## config.mk

```make
export PLATFORM = asap7
export DESIGN_NAME = pipe_stage_reg_flat
export DESIGN_NICKNAME = d
export VERILOG_FILES = /design/src/rtl/pipe_pkg.sv /design/src/rtl/pipe_stage_reg_if.sv /design/src/rtl/pipe_stage_reg_slot.sv /design/src/rtl/pipe_stage_reg.sv /design/src/flat_wrapper.sv
export SDC_FILE = /design/constraint.sdc
export NUM_CORES = 1
export LEC_CHECK = 0
export BUFFER_PORTS_ARGS = -buffer_cell BUFx2_ASAP7_75t_R
export CORE_UTILIZATION = 44
export CORNER = TC
export CTS_CLUSTER_DIAMETER = 50
export DETAILED_ROUTE_END_ITERATION = 16
export GPL_TIMING_DRIVEN = 0
export PLACE_DENSITY = 0.82
export SYNTH_ARGS = -nofsm -noshare
export SYNTH_HDL_FRONTEND = slang
export SYNTH_SLANG_ARGS = --single-unit
```

## constraint.sdc

```tcl
# times in ps, capacitances in fF
create_clock -name clk -period 140 [get_ports clk]
set_clock_uncertainty 20 [all_clocks]
set_input_delay 28 -clock clk [delete_from_list [all_inputs] [get_ports clk]]
set_output_delay 28 -clock clk [all_outputs]
set_load 5 [all_outputs]
```

## src/rtl/pipe_pkg.sv

```systemverilog
// Shared pipeline definitions: register-file widths, default control width
// and the bit positions of the packed control fields carried between stages.
package pipe_pkg;

  localparam int unsigned RegDataWidth = 32;
  localparam int unsigned RegAddrWidth = 5;

  localparam int unsigned DefCtrlWidth = 8;

  localparam int unsigned CTRL_WRITEREG = 0;
  localparam int unsigned CTRL_MEMORALU = 1;
  localparam int unsigned CTRL_WRITEMEM = 2;
  localparam int unsigned CTRL_WE_HI    = 3;
  localparam int unsigned CTRL_WE_LO    = 4;

endpackage

```

## src/rtl/pipe_stage_reg_if.sv

```systemverilog
// Stage-to-stage bus for pipe_stage_reg: upstream entry, stall/flush
// controls, and the downstream view of the last slot.
interface pipe_stage_reg_if
  import pipe_pkg::*;
#(
  parameter int unsigned DATA_WIDTH = RegDataWidth,
  parameter int unsigned CTRL_WIDTH = DefCtrlWidth,
  parameter int unsigned DEPTH      = 1
) ();

  logic                          is_hold;
  logic                          flush;
  logic                          valid_in;
  logic [CTRL_WIDTH-1:0]         ctrl_in;
  logic [DATA_WIDTH-1:0]         data_in;
  logic                          in_ready;
  logic                          valid_out;
  logic [CTRL_WIDTH-1:0]         ctrl_out;
  logic [DATA_WIDTH-1:0]         data_out;
  logic [$clog2(DEPTH+1)-1:0]    occupancy;

  // Pipeline context driving the register.
  modport master (
    output is_hold, flush, valid_in, ctrl_in, data_in,
    input  in_ready, valid_out, ctrl_out, data_out, occupancy
  );

  // The pipeline register itself.
  modport slave (
    input  is_hold, flush, valid_in, ctrl_in, data_in,
    output in_ready, valid_out, ctrl_out, data_out, occupancy
  );

endinterface

```

## src/rtl/pipe_stage_reg_slot.sv

```systemverilog
// One pipeline slot: valid bit, control bits and payload. Bubbles carry
// cleared control; flush kills valid/ctrl but leaves the payload alone.
module pipe_stage_slot
  import pipe_pkg::*;
#(
  parameter int unsigned DATA_WIDTH = RegDataWidth,
  parameter int unsigned CTRL_WIDTH = DefCtrlWidth
) (
  input  logic                  clk,
  input  logic                  rst,
  input  logic                  en,
  input  logic                  flush,
  input  logic                  src_valid,
  input  logic [CTRL_WIDTH-1:0] src_ctrl,
  input  logic [DATA_WIDTH-1:0] src_data,
  output logic                  valid,
  output logic [CTRL_WIDTH-1:0] ctrl,
  output logic [DATA_WIDTH-1:0] data
);

  // Slot state: flush beats enable; an enabled slot loads its source.
  always_ff @(posedge clk or posedge rst) begin
    if (rst) begin
      valid <= 1'b0;
      ctrl  <= '0;
      data  <= '0;
    end else if (flush) begin
      valid <= 1'b0;
      ctrl  <= '0;
    end else if (en) begin
      valid <= src_valid;
      ctrl  <= src_valid ? src_ctrl : '0;
      data  <= src_data;
    end
  end

endmodule

```

## src/rtl/pipe_stage_reg.sv

```systemverilog
// Parametrised inter-stage pipeline register: DEPTH slots of valid/ctrl/data
// with stall and flush. Define PIPE_BUBBLE_COLLAPSE_EN to let entries advance
// into empty downstream slots while stalled; otherwise a stall freezes all.
module pipe_stage_reg
  import pipe_pkg::*;
#(
  parameter int unsigned DATA_WIDTH = RegDataWidth,
  parameter int unsigned CTRL_WIDTH = DefCtrlWidth,
  parameter int unsigned DEPTH      = 1
) (
  input logic             clk,
  input logic             rst,
  pipe_stage_reg_if.slave bus
);

  localparam int unsigned OccWidth = $clog2(DEPTH + 1);

  logic [DEPTH-1:0]      en;
  logic [DEPTH-1:0]      slot_valid;
  logic [DEPTH-1:0]      src_valid;
  logic [CTRL_WIDTH-1:0] slot_ctrl [DEPTH];
  logic [CTRL_WIDTH-1:0] src_ctrl  [DEPTH];
  logic [DATA_WIDTH-1:0] slot_data [DEPTH];
  logic [DATA_WIDTH-1:0] src_data  [DEPTH];
  logic [OccWidth-1:0]   occ;
  logic                  any_empty;

  // Slot chain: slot 0 takes the upstream entry, slot i takes slot i-1.
  for (genvar i = 0; i < DEPTH; i++) begin : g_slot
    if (i == 0) begin : g_head
      assign src_valid[i] = bus.valid_in;
      assign src_ctrl[i]  = bus.ctrl_in;
      assign src_data[i]  = bus.data_in;
    end else begin : g_body
      assign src_valid[i] = slot_valid[i-1];
      assign src_ctrl[i]  = slot_ctrl[i-1];
      assign src_data[i]  = slot_data[i-1];
    end

    pipe_stage_slot #(
      .DATA_WIDTH(DATA_WIDTH),
      .CTRL_WIDTH(CTRL_WIDTH)
    ) u_slot (
      .clk      (clk),
      .rst      (rst),
      .en       (en[i]),
      .flush    (bus.flush),
      .src_valid(src_valid[i]),
      .src_ctrl (src_ctrl[i]),
      .src_data (src_data[i]),
      .valid    (slot_valid[i]),
      .ctrl     (slot_ctrl[i]),
      .data     (slot_data[i])
    );
  end

  // Slot enables: global freeze on stall, or per-slot advance into holes.
  always_comb begin
    en        = '0;
    any_empty = 1'b0;
`ifdef PIPE_BUBBLE_COLLAPSE_EN
    // The recursive rule en[i] = !valid[i] || en[i+1] unrolls to "not held,
    // or some slot at or downstream of i is empty"; a running OR from the
    // output side gives that without a combinational chain through en.
    for (int unsigned k = 0; k < DEPTH; k++) begin
      any_empty           = any_empty | ~slot_valid[DEPTH-1-k];
      en[DEPTH-1-k]       = ~bus.is_hold | any_empty;
    end
`else
    en = {DEPTH{~bus.is_hold}};
`endif
  end

  // Occupancy: popcount of the slot valid bits.
  always_comb begin
    occ = '0;
    for (int unsigned k = 0; k < DEPTH; k++) begin
      occ = occ + OccWidth'(slot_valid[k]);
    end
  end

  assign bus.in_ready  = en[0];
  assign bus.valid_out = slot_valid[DEPTH-1];
  assign bus.ctrl_out  = slot_ctrl[DEPTH-1];
  assign bus.data_out  = slot_data[DEPTH-1];
  assign bus.occupancy = occ;

endmodule

```

## src/flat_wrapper.sv

```systemverilog
// flat-port wrapper written by rule: the top's interface ports become plain ports
module pipe_stage_reg_flat import pipe_pkg::*;
#(
  parameter int unsigned DATA_WIDTH = RegDataWidth,
  parameter int unsigned CTRL_WIDTH = DefCtrlWidth,
  parameter int unsigned DEPTH      = 1
)
  (clk, rst, bus_is_hold, bus_flush, bus_valid_in, bus_ctrl_in, bus_data_in, bus_in_ready, bus_valid_out, bus_ctrl_out, bus_data_out, bus_occupancy);
  pipe_stage_reg_if #(.DATA_WIDTH(DATA_WIDTH), .CTRL_WIDTH(CTRL_WIDTH), .DEPTH(DEPTH)) bus_i ();
  input logic clk;
  input logic rst;
  input wire logic [$bits(bus_i.is_hold)-1:0] bus_is_hold;
  input wire logic [$bits(bus_i.flush)-1:0] bus_flush;
  input wire logic [$bits(bus_i.valid_in)-1:0] bus_valid_in;
  input wire logic [$bits(bus_i.ctrl_in)-1:0] bus_ctrl_in;
  input wire logic [$bits(bus_i.data_in)-1:0] bus_data_in;
  output wire logic [$bits(bus_i.in_ready)-1:0] bus_in_ready;
  output wire logic [$bits(bus_i.valid_out)-1:0] bus_valid_out;
  output wire logic [$bits(bus_i.ctrl_out)-1:0] bus_ctrl_out;
  output wire logic [$bits(bus_i.data_out)-1:0] bus_data_out;
  output wire logic [$bits(bus_i.occupancy)-1:0] bus_occupancy;
  assign bus_i.is_hold = bus_is_hold;
  assign bus_i.flush = bus_flush;
  assign bus_i.valid_in = bus_valid_in;
  assign bus_i.ctrl_in = bus_ctrl_in;
  assign bus_i.data_in = bus_data_in;
  assign bus_in_ready = bus_i.in_ready;
  assign bus_valid_out = bus_i.valid_out;
  assign bus_ctrl_out = bus_i.ctrl_out;
  assign bus_data_out = bus_i.data_out;
  assign bus_occupancy = bus_i.occupancy;
  pipe_stage_reg #(.DATA_WIDTH(DATA_WIDTH), .CTRL_WIDTH(CTRL_WIDTH), .DEPTH(DEPTH)) u_core (.clk(clk), .rst(rst), .bus(bus_i));
endmodule
```

; ---- Yosys cells after proc, flatten, opt, wreduce, memory -nomap -nowiden
; Cells that the tools add are included.
[classes]
bitwise_logic = 2
muxes = 5
n_reduce_logical = 1
eq_ne = 1
[ops]
columns = operator, n
row1 = 8-bit 2-to-1 mux, 3
row2 = 1-bit 2-to-1 mux, 2
row3 = 2-bit by 1-bit != test with 1-bit output (second input constant), 1
row4 = 1-bit NOT, 2
row5 = 2-bit AND reduction, 1
[totals]
reg_bits = 41
output_inout_bits = 43
in_bits = 45
word_cells = 12

; ---- Longest topological paths before layout
[logic_depth]
depth_word = 3
mapped_depth = 5
mapped_depth_nobuf = 3

; ---- Hierarchy
; Synthesis repeated with hierarchy kept, for this count alone.
[unflattened]
hier_cells = 191
area_unflattened_um2 = 28.008
[by_module_without_submodules]
columns = mod, cells_per_inst, area_per_inst_um2, seq_area_each_um2, instances
row1 = pipe_stage_slot, 189, 27.862, 15.542, 1
row2 = pipe_stage_reg, 2, 0.146, 0.000, 1

; ---- Least setup slack after synthesis
; OpenSTA, ideal clock, no wires.
[synth_timing]
kind = register to output
start = register u_core.g_slot[0].u_slot.valid
end = output bus_valid_out
path_stages_with_launch = 3
n_path_buf = 1
path_slack_ps = -29.7
arrival_ps = 121.7
required_time_ps = 92.0
cell_sequence = DFFASRHQNx1 INVx1 BUFx2
[synth_rtl]
columns = item, line
row1 = from (decl), pipe_stage_reg_slot.sv:16  ; output logic valid,
row2 = from (signal assigned), pipe_stage_reg_slot.sv:31  ; valid <= src_valid;
row3 = to (decl), flat_wrapper.sv:18  ; output wire logic [$bits(bus_i.valid_out)-1:0] bus_valid_out;
; No word-level cell between the ends.

; ---- Worst setup path after layout
[layout_timing]
start = register u_core.g_slot[0].u_slot.valid
end = output bus_valid_out
; No word-level cell between the ends.

==> impl_metrics.tcl <==
set metrics [dict create \
    p_seq_frac 0.364 \
    cts_buffers 5 \
    cp-end-kind "primary output" \
    htree_levels 2 \
    grt_pass1_wl_microns 1080 \
    hold_class "in -> reg" \
    drv_cap 0 \
    synthSimpleGateAreaFrac 0.148 \
    leakagePower_nw 39.7 \
    dr_total_vias 2467 \
    antennaDiodeCount 0 \
    wl_per_cell_microns 1.53 \
    dp_hpwl_microns 442 \
    grt_pass1_vias 2432 \
    port_buffers 86 \
    setup_viol 62 \
    tritoncts "done" \
    cts.sinks 41 \
    start_util 0.462 \
    dr.pass1.iters 3 \
    synth_xor_area_frac 0 \
    worst_slew_pin_slew_ps 181 \
    die_w_microns 9.88 \
    finalHoldViolCount 0 \
    synth_area_leaders "DFFASRHQNx1, OA21x2, OR3x1, INVx1, AO32x1" \
    fp.dieArea_sq_um 97.7 \
    start_kind "flip-flop" \
    clk_latency_ps 53 \
    ant_nets 0 \
    worstHoldStart "bus_is_hold" \
    viasPerCell 5.54 \
    fin_cells 445 \
    switchingPower_w 0.000308 \
    ys_seq_area_frac 0.568 \
    drc 0 \
    clk_pin_slew_ps 37 \
    status "finished with violations" \
    synth_compound_area_frac 0.157 \
    synth_ff_type "DFFASRHQNx1" \
    vdd_drop_max_v 0.00653 \
    crit_type "reg -> out" \
    synth_top_area_frac 0.568 \
    path_max_fanout 3 \
    final_area_sq_um 47.0 \
    fin_crit_sh 1.55 \
    synth_common_cells "INVx1, DFFASRHQNx1, OA21x2" \
    maxSlewHeadroom 0.433 \
    reg2reg_slack_ps -21 \
    r2r_cells 3 \
    row_count 28 \
    pwr-share-comb 0.405 \
    place_inst 365 \
    power.share.clock 0.231 \
    synth_cells 183 \
    gp_congestion 0.510 \
    yosysWarnings 1 \
    hold_end "u_core.g_slot[0].u_slot.data[30]$_DFFE_PP0P_" \
    cts_buffer_depth 2 \
    worst_slack_ps -77.4 \
    netlist_area_sq_um 27.4 \
    min_path_cells 3 \
    r2r_end "u_core.g_slot[0].u_slot.ctrl[4]$_DFFE_PP0P_" \
    syn_avg_cell_area_sq_um 0.149 \
    timing.fmax_ghz 4.60 \
    synth_fa_ha_area_frac 0 \
    yosysTopAreaCell "DFFASRHQNx1" \
    yosysUniqueCellTypes 15 \
    synth_comb_area_leader "compound AO/OA/AOI/OAI gates" \
    synth.most_common_cell "INVx1" \
    postPlaceCellArea_sq_um 37.7 \
    grt_util_all_layers 0.0855 \
    async_flop_share 1.00 \
    final_layout_size_suffix_gt1_frac 0.671 \
    cp.arrival_ps 169 \
    ioPinCount 88 \
    final.min_clock_period_ps 217 \
    rsz0062_at_grt "yes" \
    clockRootBuffer "BUFx2" \
    p_int_w 0.000645 \
    slew_viol_final 0 \
    grt_max_degree 42 \
    power_density_mw_per_mm2 20300 \
    gr-total-overflow 0 \
    drt-total-wl_microns 682 \
    violations "negative setup slack" \
    syn_to_final_growth_pct 72.0 \
    r2r-start "u_core.g_slot[0].u_slot.ctrl[4]$_DFFE_PP0P_" \
    switching_share 0.323 \
    die_y_microns 9.88 \
    ys_seq_elements 41 \
    drtIter0Drc 36 \
    critPathRequiredTime_ps 92 \
    core_sq_um 59.2 \
    nets 433 \
    fin_setup_tns_ps -2855 \
]
==> layout by cell type (no fill, tap or decap) <==
| cell | count |
|---|---|
| AND2x2 | 3 |
| AND2x4 | 4 |
| AO32x1 | 8 |
| BUFx10 | 1 |
| BUFx12f | 2 |
| BUFx2 | 105 |
| BUFx3 | 28 |
| BUFx6f | 41 |
| BUFx8 | 2 |
| DFFASRHQNx1 | 41 |
| INVx1 | 3 |
| INVx2 | 40 |
| INVx5 | 1 |
| NOR2x1 | 3 |
| NOR2x2 | 1 |
| OA21x2 | 33 |
| OR3x1 | 32 |
| TIEHIx1 | 41 |
==> critical path, cell delays in order (launching register included) <==
cell         delay, ps
DFFASRHQNx1         66
INVx2               14
BUFx3               19
BUFx6f              18
==> sequential cells by signal, indices dropped and copies added, names as in the netlist <==
| signal | cells |
|---|---|
| u_core.g_slot.u_slot.data | 32 |
| u_core.g_slot.u_slot.valid | 1 |
| u_core.g_slot.u_slot.ctrl | 8 |
==> through the flow <==
step	hold slack (ps)	utilization	total power [W]	worst slack [ps]
global placement	34.9	0.638	0.000625	-37.9
CTS	1.07	0.786	0.000949	-79.4
finish	2.19	0.795	0.000954	-77.4
floorplan	18.1	-	0.000547	-18.8
detailed placement	35.2	0.638	0.000627	-37.6
global route	0.254	0.795	0.000981	-86.8
==> cell type report <==
type                    count  area [sq um]
clock buffers               8         0.919
well taps                  56          1.63
plain buffers              13          1.60
multi-input cells          84          8.35
inverters                  44          2.57
tie cells                  41          1.79
flip-flops and latches     41          15.5
fillers                   254          12.1
repair buffers            158          14.6
==> per-layer routing <==
| metal | wire length, microns | GRT usage | vias to the layer above |
|---|---|---|---|
| M4 | 81 | 0.0434 | 48 |
| M7 | 0 | 0 | - |
| M1 | - | - | 948 |
| M3 | 329 | 0.167 | 184 |
| M6 | 0 | 0 | 0 |
| M2 | 229 | 0.173 | 1287 |
| M5 | 42 | 0.0379 | 0 |
==> timing repair <==
| action | CTS | global route |
|---|---|---|
| setup buffers | 16 | 7 |
| hold buffers | 50 | 3 |
| gates resized for setup | 119 | 1 |
| endpoints found under the hold margin | 82 | 3 |
| setup endpoints to repair | 47 | 64 |
| pin swaps | 17 | 5 |
==> kinds of logic after synthesis <==
| logic type | count (synthesis) |
|---|---|
| other cells | 1 |
| buf+inv | 57 |
| flops | 41 |
| simple gates | 43 |
| compound gates | 41 |
==> power groups by stage <==
stage | Combinational (W) | Sequential [W] | Clock, W
2_1_floorplan | 0.000191 | 0.000355 | 0
3_3_place_gp | 0.000269 | 0.000356 | 0
3_5_place_dp | 0.000270 | 0.000357 | 0
4_1_cts | 0.000378 | 0.000347 | 0.000224
5_1_grt | 0.000400 | 0.000349 | 0.000232
6_report | 0.000386 | 0.000347 | 0.000220
==> worst max-delay path by stage <==
| stage | from | to | slack [ps] | cells after the start |
|---|---|---|---|---|
| after detailed placement | bus_is_hold | u_core.g_slot[0].u_slot.data[14]$_DFFE_PP0P_ | -38 | 4 |
| after CTS | u_core.g_slot[0].u_slot.valid$_DFFE_PP0P_ | bus_valid_out | -79 | 3 |
| after global routing | u_core.g_slot[0].u_slot.valid$_DFFE_PP0P_ | bus_valid_out | -87 | 3 |
| final | u_core.g_slot[0].u_slot.valid$_DFFE_PP0P_ | bus_valid_out | -77 | 3 |
| after floorplan | u_core.g_slot[0].u_slot.valid$_DFFE_PP0P_ | u_core.g_slot[0].u_slot.valid$_DFFE_PP0P_ | -19 | 3 |
| after global placement | bus_is_hold | u_core.g_slot[0].u_slot.data[13]$_DFFE_PP0P_ | -38 | 4 |
No activity file was read; power rests on OpenSTA's default activity.
